### config.mk
export PLATFORM = asap7
export DESIGN_NAME = icache_refill_ctrl
export DESIGN_NICKNAME = d
export VERILOG_FILES = /design/src/rtl/icache_refill_ctrl.sv
export SDC_FILE = /design/constraint.sdc
export NUM_CORES = 1
export LEC_CHECK = 0
export ABC_AREA = 1
export BUFFER_PORTS_ARGS = -buffer_cell BUFx3_ASAP7_75t_R
export CAP_MARGIN = 20
export CORE_MARGIN = 1.2
export CORE_UTILIZATION = 60
export CORNER = TC
export CTS_CLUSTER_SIZE = 40
export DETAILED_ROUTE_END_ITERATION = 8
export GPL_ROUTABILITY_DRIVEN = 0
export PLACE_DENSITY = 0.88
export SYNTH_ARGS = -nofsm -noshare
export SYNTH_HDL_FRONTEND = slang
export SYNTH_SLANG_ARGS = --single-unit
### constraint.sdc
# times in ps, capacitances in fF
create_clock -name clk_i -period 1875 [get_ports clk_i]
set_input_delay 93.75 -clock clk_i [delete_from_list [all_inputs] [get_ports clk_i]]
set_output_delay 93.75 -clock clk_i [all_outputs]
set_load 1 [all_outputs]
### src/rtl/icache_refill_ctrl.sv
// Instruction-cache miss/refill sequencer: one line-aligned bus read per miss, beat assembly, victim pick, single-cycle array write.
// Optional perf counters are enabled by defining ICACHE_REFILL_PERF_EN.
module icache_refill_ctrl #(
  parameter int PLEN                = 32,
  parameter int ICACHE_LINE_WIDTH   = 256,
  parameter int BUS_WIDTH           = 64,
  parameter int ICACHE_SET_ASSOC    = 4,
  parameter int ICACHE_INDEX_WIDTH  = 6,
  parameter int ICACHE_OFFSET_WIDTH = 5,
  parameter int ICACHE_TAG_WIDTH    = PLEN - ICACHE_INDEX_WIDTH - ICACHE_OFFSET_WIDTH
) (
  input  logic                          clk_i,
  input  logic                          rst_i,
  input  logic                          miss_valid_i,
  output logic                          miss_ready_o,
  input  logic [PLEN-1:0]               miss_paddr_i,
  input  logic [ICACHE_SET_ASSOC-1:0]   miss_way_valid_i,
  input  logic                          flush_i,
  output logic                          mem_req_valid_o,
  input  logic                          mem_req_ready_i,
  output logic [PLEN-1:0]               mem_req_addr_o,
  input  logic                          mem_rsp_valid_i,
  input  logic [BUS_WIDTH-1:0]          mem_rsp_data_i,
  input  logic                          mem_rsp_last_i,
  output logic                          refill_we_o,
  output logic [ICACHE_SET_ASSOC-1:0]   refill_way_o,
  output logic [ICACHE_INDEX_WIDTH-1:0] refill_index_o,
  output logic [ICACHE_TAG_WIDTH-1:0]   refill_tag_o,
  output logic [ICACHE_LINE_WIDTH-1:0]  refill_data_o,
  output logic                          refill_done_o,
  output logic                          busy_o
`ifdef ICACHE_REFILL_PERF_EN
  ,
  output logic [31:0]                   perf_refill_cnt_o,
  output logic [31:0]                   perf_stall_cycles_o
`endif
);

  localparam int BEATS = ICACHE_LINE_WIDTH / BUS_WIDTH;
  localparam int CNT_W = (BEATS > 1) ? $clog2(BEATS) : 1;
  localparam int PTR_W = (ICACHE_SET_ASSOC > 1) ? $clog2(ICACHE_SET_ASSOC) : 1;
  localparam int OFF   = ICACHE_OFFSET_WIDTH;

  typedef enum logic [1:0] {IDLE, REQ, RECV, WRITE} state_t;

  state_t                         state_q, state_d;
  logic [CNT_W-1:0]               cnt_q;
  logic [PTR_W-1:0]               ptr_q;
  logic                           flush_pend_q, from_ptr_q;
  logic [PLEN-1:0]                addr_q;
  logic [ICACHE_SET_ASSOC-1:0]    way_q, victim;
  logic                           victim_from_ptr;
  logic [ICACHE_INDEX_WIDTH-1:0]  idx_q;
  logic [ICACHE_TAG_WIDTH-1:0]    tag_q;
  logic [ICACHE_LINE_WIDTH-1:0]   line_q;
  logic                           last_beat;

  // Beat count alone sequences the line; the bus last marker and offset bits are informational.
  logic unused_bits;
  assign unused_bits = ^{mem_rsp_last_i, miss_paddr_i[OFF-1:0]};

  assign last_beat      = mem_rsp_valid_i && (cnt_q == CNT_W'(BEATS - 1));
  assign mem_req_addr_o = addr_q;
  assign refill_way_o   = way_q;
  assign refill_index_o = idx_q;
  assign refill_tag_o   = tag_q;
  assign refill_data_o  = line_q;

  // First invalid way wins; a full set falls back to the round-robin pointer.
  always_comb begin
    victim          = '0;
    victim_from_ptr = 1'b1;
    for (int w = 0; w < ICACHE_SET_ASSOC; w++) begin
      if (!miss_way_valid_i[w] && victim_from_ptr) begin
        victim[w]       = 1'b1;
        victim_from_ptr = 1'b0;
      end
    end
    if (victim_from_ptr) victim = ICACHE_SET_ASSOC'(1) << ptr_q;
  end

  always_ff @(posedge clk_i or posedge rst_i) begin
    if (rst_i) state_q <= IDLE;
    else       state_q <= state_d;
  end

  always_comb begin
    state_d         = state_q;
    miss_ready_o    = 1'b0;
    mem_req_valid_o = 1'b0;
    refill_we_o     = 1'b0;
    refill_done_o   = 1'b0;
    busy_o          = (state_q != IDLE);
    case (state_q)
      IDLE: begin
        miss_ready_o = 1'b1;
        if (miss_valid_i) state_d = REQ;
      end
      REQ: begin
        mem_req_valid_o = 1'b1;
        if (mem_req_ready_i) state_d = RECV;
      end
      RECV: if (last_beat) state_d = WRITE;
      WRITE: begin
        refill_done_o = 1'b1;
        refill_we_o   = !(flush_pend_q || flush_i);
        state_d       = IDLE;
      end
      default: state_d = IDLE;
    endcase
  end

  always_ff @(posedge clk_i or posedge rst_i) begin
    if (rst_i) begin
      cnt_q        <= '0;
      ptr_q        <= '0;
      flush_pend_q <= 1'b0;
      from_ptr_q   <= 1'b0;
      addr_q       <= '0;
      way_q        <= '0;
      idx_q        <= '0;
      tag_q        <= '0;
      line_q       <= '0;
    end else begin
      case (state_q)
        IDLE: if (miss_valid_i) begin
          addr_q       <= {miss_paddr_i[PLEN-1:OFF], {OFF{1'b0}}};
          idx_q        <= miss_paddr_i[OFF +: ICACHE_INDEX_WIDTH];
          tag_q        <= miss_paddr_i[PLEN-1 -: ICACHE_TAG_WIDTH];
          way_q        <= victim;
          from_ptr_q   <= victim_from_ptr;
          flush_pend_q <= 1'b0;
        end
        REQ: begin
          if (flush_i)         flush_pend_q <= 1'b1;
          if (mem_req_ready_i) cnt_q <= '0;
        end
        RECV: begin
          if (flush_i) flush_pend_q <= 1'b1;
          if (mem_rsp_valid_i) begin
            for (int b = 0; b < BEATS; b++)
              if (cnt_q == CNT_W'(b)) line_q[b*BUS_WIDTH +: BUS_WIDTH] <= mem_rsp_data_i;
            cnt_q <= cnt_q + CNT_W'(1);
          end
        end
        WRITE: begin
          flush_pend_q <= 1'b0;
          // Pointer only advances when it actually chose a way that got written.
          if (refill_we_o && from_ptr_q)
            ptr_q <= (ptr_q == PTR_W'(ICACHE_SET_ASSOC - 1)) ? '0 : ptr_q + PTR_W'(1);
        end
        default: ;
      endcase
    end
  end

`ifdef ICACHE_REFILL_PERF_EN
  always_ff @(posedge clk_i or posedge rst_i) begin
    if (rst_i) begin
      perf_refill_cnt_o   <= '0;
      perf_stall_cycles_o <= '0;
    end else begin
      if (refill_we_o) perf_refill_cnt_o   <= perf_refill_cnt_o + 32'd1;
      if (busy_o)      perf_stall_cycles_o <= perf_stall_cycles_o + 32'd1;
    end
  end
`endif

endmodule

==> results of run 1 <==
==> layout by cell type (no fill, tap or decap), types with 2 or more instances in the layout <==
master       netlist  routed
AND2x2             3       3
AO21x1            28      28
AOI21x1          132     132
BUFx10             0       3
BUFx2            123      13
BUFx3             43     433
BUFx4              0       5
BUFx6f            34       6
BUFx8              0      41
DFFASRHQNx1      295     295
INVx1            301     300
INVx3              2       3
INVx4              1       2
NAND2x1           19      19
NAND2x2            2       2
NAND3x1            5       5
NOR2x1           286     286
NOR2x2            13      13
NOR3x1           246     246
NOR3x2            10      10
OA21x2           129     129
OAI21x1            9       9
OR3x1              2       2
TIEHIx1            1     295
TIELOx1            1       5
==> power by group <==
part / internal [W] / switching [W]
Clock: 0.0000921 / 0.0000686
Sequential: 0.000251 / 0.0000377
Combinational: 0.000176 / 0.000249
Total: 0.000519 / 0.000355
==> flip-flops by register name, summed over array words and instances, names as in the netlist <==
signal,count
mem_req_addr_o,1
refill_tag_o,21
cnt_q,2
refill_data_o,256
from_ptr_q,1
ptr_q,2
flush_pend_q,1
refill_index_o,5
state_q,2
refill_way_o,4
==> worst min-delay path by stage <==
stage / start / slack, ps / endpoint / cells past startpoint
floorplan: from_ptr_q$_DFFE_PP0P_ / 55 / from_ptr_q$_DFFE_PP0P_ / 1
global placement: from_ptr_q$_DFFE_PP0P_ / 57 / from_ptr_q$_DFFE_PP0P_ / 1
detailed placement: from_ptr_q$_DFFE_PP0P_ / 59 / from_ptr_q$_DFFE_PP0P_ / 1
CTS: miss_paddr_i[11] / 7 / refill_tag_o[0]$_DFFE_PP0P_ / 2
global route: miss_paddr_i[11] / 3 / refill_tag_o[0]$_DFFE_PP0P_ / 2
finish: miss_paddr_i[11] / 13 / refill_tag_o[0]$_DFFE_PP0P_ / 2
==> cell type report <==
cell class                 count  area (µm²)
multi-input combinational    888         105
clock inverter                 2       0.394
tap                          150        4.37
sequential                   295         112
inverter                     304        13.4
fill                        1870         116
tie                          300        13.1
clock buffer                  62        9.24
timing repair buffer         439        38.8
==> critical path, cell delays in order, from the launching register on <==
cell and delay [ps]:
DFFASRHQNx1 114, NAND3x2 151, BUFx3 107, BUFx3 117, NOR3x1 38, NOR2x1 18
==> metrics by stage <==
step | power [W] | instance area, µm²
3_5_place_dp | 0.000716 | 287
2_1_floorplan | 0.000613 | 264
4_1_cts | 0.000876 | 296
5_1_grt | 0.000903 | 296
3_3_place_gp | 0.000709 | 287
6_report | 0.000874 | 296
==> routing by layer <==
layer | share of wire [%] | track usage (%) | routed length, µm
M6 | 0 | 0 | 0
M7 | 0 | 0 | 0
M5 | 4.7 | 3.72 | 279
M4 | 14 | 5.14 | 825
M2 | 31 | 28.7 | 1820
M3 | 50 | 28.0 | 2980
==> kinds of logic after synthesis <==
| group | count (synthesis) |
|---|---|
| other cells | 2 |
| buf+inv | 520 |
| simple gates | 588 |
| xor+xnor | 2 |
| compound gates | 298 |
| flops | 295 |
==> results.json, run 1 <==
{
  "post-route-period-util_pct": 34.4,
  "yosysTopAreaCellShare_pct": 44.6,
  "whs_ps": 12.9,
  "vias_per_cell": 6.99,
  "finalWirelength_um": 5900,
  "setup-violations-final": 0,
  "endpoint": "refill_data_o[27]$_DFFE_PP0P_",
  "hold_viol": 0,
  "rrSetupSlack_ps": 1231,
  "final.setup.tns_ps": 0,
  "r2r-end": "refill_data_o[27]$_DFFE_PP0P_",
  "holdCritPathClass": "input port to flip-flop",
  "ctsHtreeMaxLevel": 2,
  "drcViolationCount": 0,
  "drt_iter0_drc": 339,
  "rows": 75,
  "outcome": "complete, no violations",
  "synthTopCellsByCount": "INVx1 (301), DFFASRHQNx1 (295), NOR2x1 (286)",
  "criticalPathCategory": "flip-flop to flip-flop",
  "yosys.area_share.xor_xnor_pct": 0.128,
  "clk_pin_slew_ps": 16,
  "port_buffers": 419,
  "min_period_ps": 644,
  "clock-root-buffer": "BUFx4",
  "drv_slew": 0,
  "grt-ovfl-total": 0,
  "fin_ws_ps": 1231,
  "async_reset_ff_share_pct": 100,
  "avgSynthCellArea_um2": 0.147,
  "yosysTopAreaCell": "DFFASRHQNx1",
  "drive_gt1_share_pct": 29.1,
  "ctsHoldBuffers": 0,
  "synth_comb_area_leader": "simple AND/OR/NAND/NOR gates",
  "nets": 2373,
  "place_ws_ps": 1265,
  "netlist_instances": 1705,
  "die_x_um": 22.9,
  "post-cts-setup-buffers": 0,
  "vias": 17052,
  "peakVddDrop_v": 0.00124,
  "ys_seq_area_share_pct": 44.6,
  "fin_util_pct": 71.9,
  "fmax_ghz": 1.55,
  "cp.required_ps": 1953,
  "grt_pass1_vias": 16036,
  "area_delta_synth_final_pct": 18.1,
  "stdcell_count": 2440,
  "dp_cells": 2376,
  "diodes": 0,
  "yosysWarnings": 1,
  "p_leak_nw": 201,
  "start_util_pct": 60.9,
  "cts_buffer_depth": 3,
  "reg2reg_from": "state_q[0]$_DFFE_PP0P_",
  "synth.distinct_cells": 29,
  "numClockSinks": 295,
  "grt_first_pass_wirelength_um": 9020,
  "synth_seq_cells": 295,
  "core_um2": 412,
  "worst_setup_path_start_kind": "flip-flop",
  "tightest_slew_ps": 295,
  "p_per_area_nw_per_um2": 2950,
  "synth_compound_area_share_pct": 12.8,
  "pin_count": 431,
  "synth.most_common_cell": "INVx1",
  "finalClockSkew_ps": 7.05,
  "relSlewSlack_pct": 7.91,
  "critPathCaptureType": "flip-flop",
  "critical_path.startpoint": "state_q[0]$_DFFE_PP0P_",
  "yosys-top-cells-area": "DFFASRHQNx1 (45%), NOR3x1 (16%), NOR2x1 (10%)",
  "synthesis.area_um2": 251,
  "cts_tree": "done",
  "grt_max_degree": 100,
  "rsz0062_at_grt": "false",
  "ys.flop_type": "DFFASRHQNx1",
  "grt_usage_pct": 13.4,
  "clock_latency_ps": 99,
  "cts_resized": 0,
  "critPathMaxFanout": 60,
  "wl_per_cell_um": 2.42,
  "yosys.area_share.simple_pct": 29.0,
  "die_h_um": 22.9,
  "ant_nets": 0,
  "rr_worst_depth": 5,
  "dp_hpwl_um": 4130,
  "cp_data_arrival_time_ps": 722,
  "dieArea_um2": 522,
  "first_pass_iters": 4,
  "maxCapViolCount": 0,
  "numCtsBuffers": 38,
  "synthAdderAreaFrac_pct": 0
}
No activity file was read; power rests on OpenSTA's default activity.
==> run 2: changes to the inputs <==
- CORE_UTILIZATION: 60 -> 51
- PLACE_DENSITY: 0.88 -> 0.79
- clock period: 1875 -> 538 ps (I/O delays scaled with it)
==> run 2 against run 1 <==
Compared with the run above: first-iteration DRC count fell by 9.4%; sequential cell count did not move; via count up 6.4%; critical path depth did not move; maximum frequency is 67% higher; sequential power grew to 3.5 times the previous value; register-to-register slack lost 1100 ps; routed wire length is 4.6% higher; highest routed layer is now M7.
==> results.json, run 2 (same netlist as run 1, synthesis figures left out) <==
{
  "outcome": "complete, no violations",
  "final.setup.tns_ps": 0,
  "reg2reg_from": "state_q[0]$_DFFE_PP0P_",
  "finalWirelength_um": 6170,
  "peakVddDrop_v": 0.00389,
  "criticalPathCategory": "flip-flop to flip-flop",
  "rsz0062_at_grt": "false",
  "diodes": 0,
  "maxCapViolCount": 0,
  "numClockSinks": 295,
  "holdCritPathClass": "input port to asynchronous set/reset pin",
  "cp.required_ps": 605,
  "finalClockSkew_ps": 8.59,
  "critPathMaxFanout": 27,
  "largest_reg_flops": 256,
  "dieArea_um2": 604,
  "final_cell_mix": "BUFx3 (439), INVx1 (300), DFFASRHQNx1 (295), TIEHIx1 (295), NOR2x1 (286)",
  "nets": 2619,
  "hold_viol": 0,
  "ctsHtreeMaxLevel": 1,
  "vias": 18139,
  "tightest_slew_ps": 306,
  "post-cts-setup-buffers": 0,
  "whs_ps": 0.963,
  "cts_buffer_depth": 3,
  "clock-root-buffer": "BUFx8",
  "start_util_pct": 51.8,
  "area_delta_synth_final_pct": 25.1,
  "die_x_um": 24.6,
  "drv_slew": 0,
  "vias_per_cell": 6.76,
  "p_per_area_nw_per_um2": 9660,
  "fmax_ghz": 2.59,
  "critPathCaptureType": "flip-flop",
  "pin_count": 431,
  "drt_iter0_drc": 307,
  "relSlewSlack_pct": 4.41,
  "core_um2": 484,
  "wl_per_cell_um": 2.30,
  "wl_m3_um": 3160,
  "cp_data_arrival_time_ps": 453,
  "mostFrequentLayoutCell": "BUFx3",
  "dp_hpwl_um": 4180,
  "grt-ovfl-total": 0,
  "min_period_ps": 386,
  "drcViolationCount": 0,
  "grt_usage_pct": 12.0,
  "ant_nets": 0,
  "port_buffers": 419,
  "p_leak_nw": 221,
  "clk_pin_slew_ps": 16,
  "numCtsBuffers": 17,
  "wl_m2_um": 1960,
  "first_pass_iters": 4,
  "grt_max_degree": 121,
  "grt_pass1_vias": 17168,
  "total_power_w": 0.00303,
  "drive_gt1_share_pct": 35.6,
  "critical_path.startpoint": "state_q[0]$_DFFE_PP0P_",
  "die_h_um": 24.6,
  "post-route-period-util_pct": 71.8,
  "setup-violations-final": 0,
  "dr_wl_m4_um": 708,
  "grt_first_pass_wirelength_um": 9470,
  "cts_tree": "done",
  "clock_latency_ps": 86,
  "worst_setup_path_start_kind": "flip-flop",
  "rows": 81
}
## run 2: cell types whose count changed in the layout (fill, tap and decap cells not counted)
cell          before  now
BUFx2             13  256
BUFx8             41    4
BUFx16f            0   14
BUFx3            433  439
BUFx10             3    8
BUFx4              5    0
BUFx6f             6   10
CKINVDCx5p33       1    0
INVx4              2    3
INVx8              0    1
## run 2: stage by stage
step	util [%]	setup slack (ps)	std cells	area [µm²]
floorplan	-	111	2003	264
global placement	59.8	172	2404	290
detailed placement	59.8	165	2404	290
CTS	64.8	156	2682	314
global route	64.9	142	2683	314
finish	64.9	152	2683	314
## run 2: worst paths after layout
| check | end | slack, ps | cells past startpoint |
|---|---|---|---|
| hold / removal | refill_data_o[147]$_DFFE_PP0P_ | 1 | 5 |
| hold reg to reg | from_ptr_q$_DFFE_PP0P_ | 57 | 1 |
| min in group clk_i | refill_data_o[175]$_DFFE_PP0P_ | 3 | 5 |
| setup reg to reg | refill_data_o[60]$_DFFE_PP0P_ | 152 | 5 |
| setup / recovery | refill_data_o[60]$_DFFE_PP0P_ | 152 | 5 |
| max in group asynchronous | refill_data_o[41]$_DFFE_PP0P_ | 325 | 6 |
## run 2: critical path, stage by stage (launching register included)
cell,delay [ps]
DFFASRHQNx1,114
NAND3x2,109
BUFx3,70
NOR3x1,22
BUFx2,30
NOR2x1,11
## run 2: what timing repair did
item | CTS | global route
resized for setup | 0 | 0
endpoints found under the hold margin | 411 | 13
hold buffers | 250 | 1
## run 2: report_power, final
part / internal [W] / leakage, nW / switching, W
logic: 0.000678 / 162 / 0.000897
registers: 0.000872 / 50.3 / 0.000132
clock network: 0.000231 / 9.35 / 0.000225
total: 0.00178 / 221 / 0.00125
## run 2: per-layer routing
| metal | GRT usage [%] | vias up | share of wire, % |
|---|---|---|---|
| M4 | 3.17 | 328 | 11 |
| M2 | 25.6 | 9945 | 32 |
| M3 | 26.0 | 1393 | 51 |
| M6 | 0 | 2 | 0.016 |
| M1 | - | 6467 | - |
| M7 | 0.110 | - | 0.097 |
| M5 | 3.78 | 4 | 5.3 |
## run 2: area by class of cell
type | instances | area, µm²
Sequential cell | 295 | 112
Clock buffer | 25 | 5.96
Timing Repair Buffer | 706 | 59.4
Clock inverter | 3 | 0.248
Tap cell | 162 | 4.72
Multi-Input combinational cell | 888 | 105
Fill cell | 2149 | 170
Tie cell | 300 | 13.1
Inverter | 304 | 13.5
==> run 3: changes to the inputs <==
- clock period: 538 -> 333 ps (I/O delays scaled with it)
==> run 3 against run 2 <==
Compared with the run above: the flow now finishes with violations (negative setup slack); non-clock buffer count grew 175; first-iteration DRC count grew 7.2%; core utilization grew 3.1 points.
==> results.json, run 3 (same netlist as run 1, synthesis figures left out) <==
{
  "outcome": "complete, but fails checks",
  "violations": "negative setup slack",
  "diodes": 0,
  "worst_setup_path_start_kind": "flip-flop",
  "final_cell_mix": "BUFx3 (452), BUFx2 (398), INVx1 (300), DFFASRHQNx1 (295), TIEHIx1 (295)",
  "r2r-end": "refill_data_o[220]$_DFFE_PP0P_",
  "area_delta_synth_final_pct": 31.1,
  "wl_m3_um": 3350,
  "dieArea_um2": 604,
  "dp_cells": 2432,
  "dr_wl_m4_um": 796,
  "clk_pin_slew_ps": 18,
  "ctsHtreeMaxLevel": 1,
  "fin_util_pct": 67.9,
  "clockPowerShare_pct": 14.9,
  "total_power_w": 0.00503,
  "post-route-period-util_pct": 101,
  "drive_gt1_share_pct": 39.8,
  "grt-ovfl-total": 0,
  "setup-violations-final": 3,
  "min_path_cells": 5,
  "largest_reg_flops": 256,
  "rsz0062_at_grt": "false",
  "drt_iter0_drc": 329,
  "rrSetupSlack_ps": -2,
  "grt_usage_pct": 12.7,
  "criticalPathCategory": "flip-flop to flip-flop",
  "tightest_slew_ps": 189,
  "cp.required_ps": 396,
  "first_pass_iters": 3,
  "numClockSinks": 295,
  "rows": 81,
  "relSlewSlack_pct": 41.1,
  "cts_tree": "done",
  "hold_viol": 0,
  "final.setup.tns_ps": -4.46,
  "drv_slew": 0,
  "p_leak_nw": 244,
  "drcViolationCount": 0,
  "p_per_area_nw_per_um2": 15300,
  "grt_pass1_vias": 18078,
  "die_h_um": 24.6,
  "rr_worst_depth": 6,
  "place_area_um2": 294,
  "nFillCells": 2039,
  "wl_m2_um": 2010,
  "die_x_um": 24.6,
  "start_util_pct": 51.8,
  "nets": 2794,
  "ant_nets": 0,
  "critPathCaptureType": "flip-flop",
  "vias_per_cell": 6.70,
  "min_period_ps": 335,
  "vias": 19140,
  "grt_first_pass_wirelength_um": 10000,
  "clock_latency_ps": 89,
  "wl_per_cell_um": 2.29,
  "holdCritPathClass": "input port to flip-flop",
  "cell_internal_pwr_w": 0.00298,
  "post-cts-setup-buffers": 0,
  "finalWirelength_um": 6530,
  "swShare_pct": 40.8,
  "reg2reg_from": "state_q[1]$_DFFE_PP0P_",
  "port_buffers": 419,
  "mostFrequentLayoutCell": "BUFx3",
  "stdcell_count": 2856,
  "whs_endpoint": "from_ptr_q$_DFFE_PP0P_",
  "combPwrFrac_pct": 52.9,
  "grt_max_degree": 73,
  "numCtsBuffers": 17,
  "pin_count": 431,
  "cp_data_arrival_time_ps": 398,
  "critPathMaxFanout": 65,
  "dp_hpwl_um": 4350,
  "fin_ws_ps": -2.01,
  "ctsHoldBuffers": 397,
  "seq_power_share_pct": 32.2,
  "clock-root-buffer": "BUFx8",
  "core_um2": 484,
  "design_area_um2": 329,
  "hp-start": "miss_way_valid_i[3]",
  "finalClockSkew_ps": 12.2,
  "fmax_ghz": 2.99,
  "maxCapViolCount": 0,
  "p_switching_w": 0.00205,
  "cts_buffer_depth": 3,
  "peakVddDrop_v": 0.00624
}
-- run 3: cell count changes in the layout (fill, tap and decap cells not counted), sizes merged --
cell / previous run / this run
BUF: 731 / 904
-- run 3: final cells by class --
type | instances | area, µm² | area share [%]
clock inverters | 3 | 0.219 | 0.0665
well taps | 162 | 4.72 | 1.44
repair buffers | 881 | 74.2 | 22.6
flip-flops and latches | 295 | 112 | 34.0
multi-input cells | 888 | 105 | 32.0
tie cells | 300 | 13.1 | 3.99
inverters | 304 | 13.5 | 4.10
clock buffers | 23 | 6.08 | 1.85
-- run 3: power by group through the flow --
stage / Clock (W) / Sequential (W) / Combinational, W
5_1_grt: 0.000779 / 0.00163 / 0.00277
2_1_floorplan: 0 / 0.00159 / 0.00185
4_1_cts: 0.000754 / 0.00161 / 0.00265
3_5_place_dp: 0 / 0.00163 / 0.00251
3_3_place_gp: 0 / 0.00163 / 0.00248
6_report: 0.000751 / 0.00162 / 0.00266
-- run 3: critical path, cell delays in order, from the launching register on --
cell and delay (ps):
DFFASRHQNx1 89, INVx4 25, NAND2x2 25, BUFx24 42, NOR3x1 41, BUFx2 30, NOR2x1 9
-- run 3: metal layers --
layer | GRT usage (%) | vias to the layer above | part of all wire, %
M1 | - | 6817 | -
M2 | 27.5 | 10396 | 31
M3 | 27.4 | 1593 | 51
M4 | 2.92 | 332 | 12
M5 | 4.19 | 2 | 5.6
M6 | 0 | 0 | 0
M7 | 0 | - | 0
-- run 3: worst max path at each step --
stage	startpoint	endpoint	cells after the start
after floorplan	rst_i	cnt_q[0]$_DFFE_PP0P_	1
after global placement	state_q[1]$_DFFE_PP0P_	refill_data_o[155]$_DFFE_PP0P_	6
after detailed placement	state_q[1]$_DFFE_PP0P_	refill_data_o[156]$_DFFE_PP0P_	6
after CTS	state_q[0]$_DFFE_PP0P_	refill_we_o	5
after global routing	state_q[1]$_DFFE_PP0P_	refill_data_o[219]$_DFFE_PP0P_	6
final	state_q[1]$_DFFE_PP0P_	refill_data_o[220]$_DFFE_PP0P_	6
-- run 3: per-stage QoR --
stage               setup WS (ps)  hold WS (ps)
floorplan                    54.6          23.3
global placement             49.3          39.9
detailed placement           44.0          40.0
CTS                          15.7         0.540
global route                 1.80          2.59
finish                      -2.01          2.42
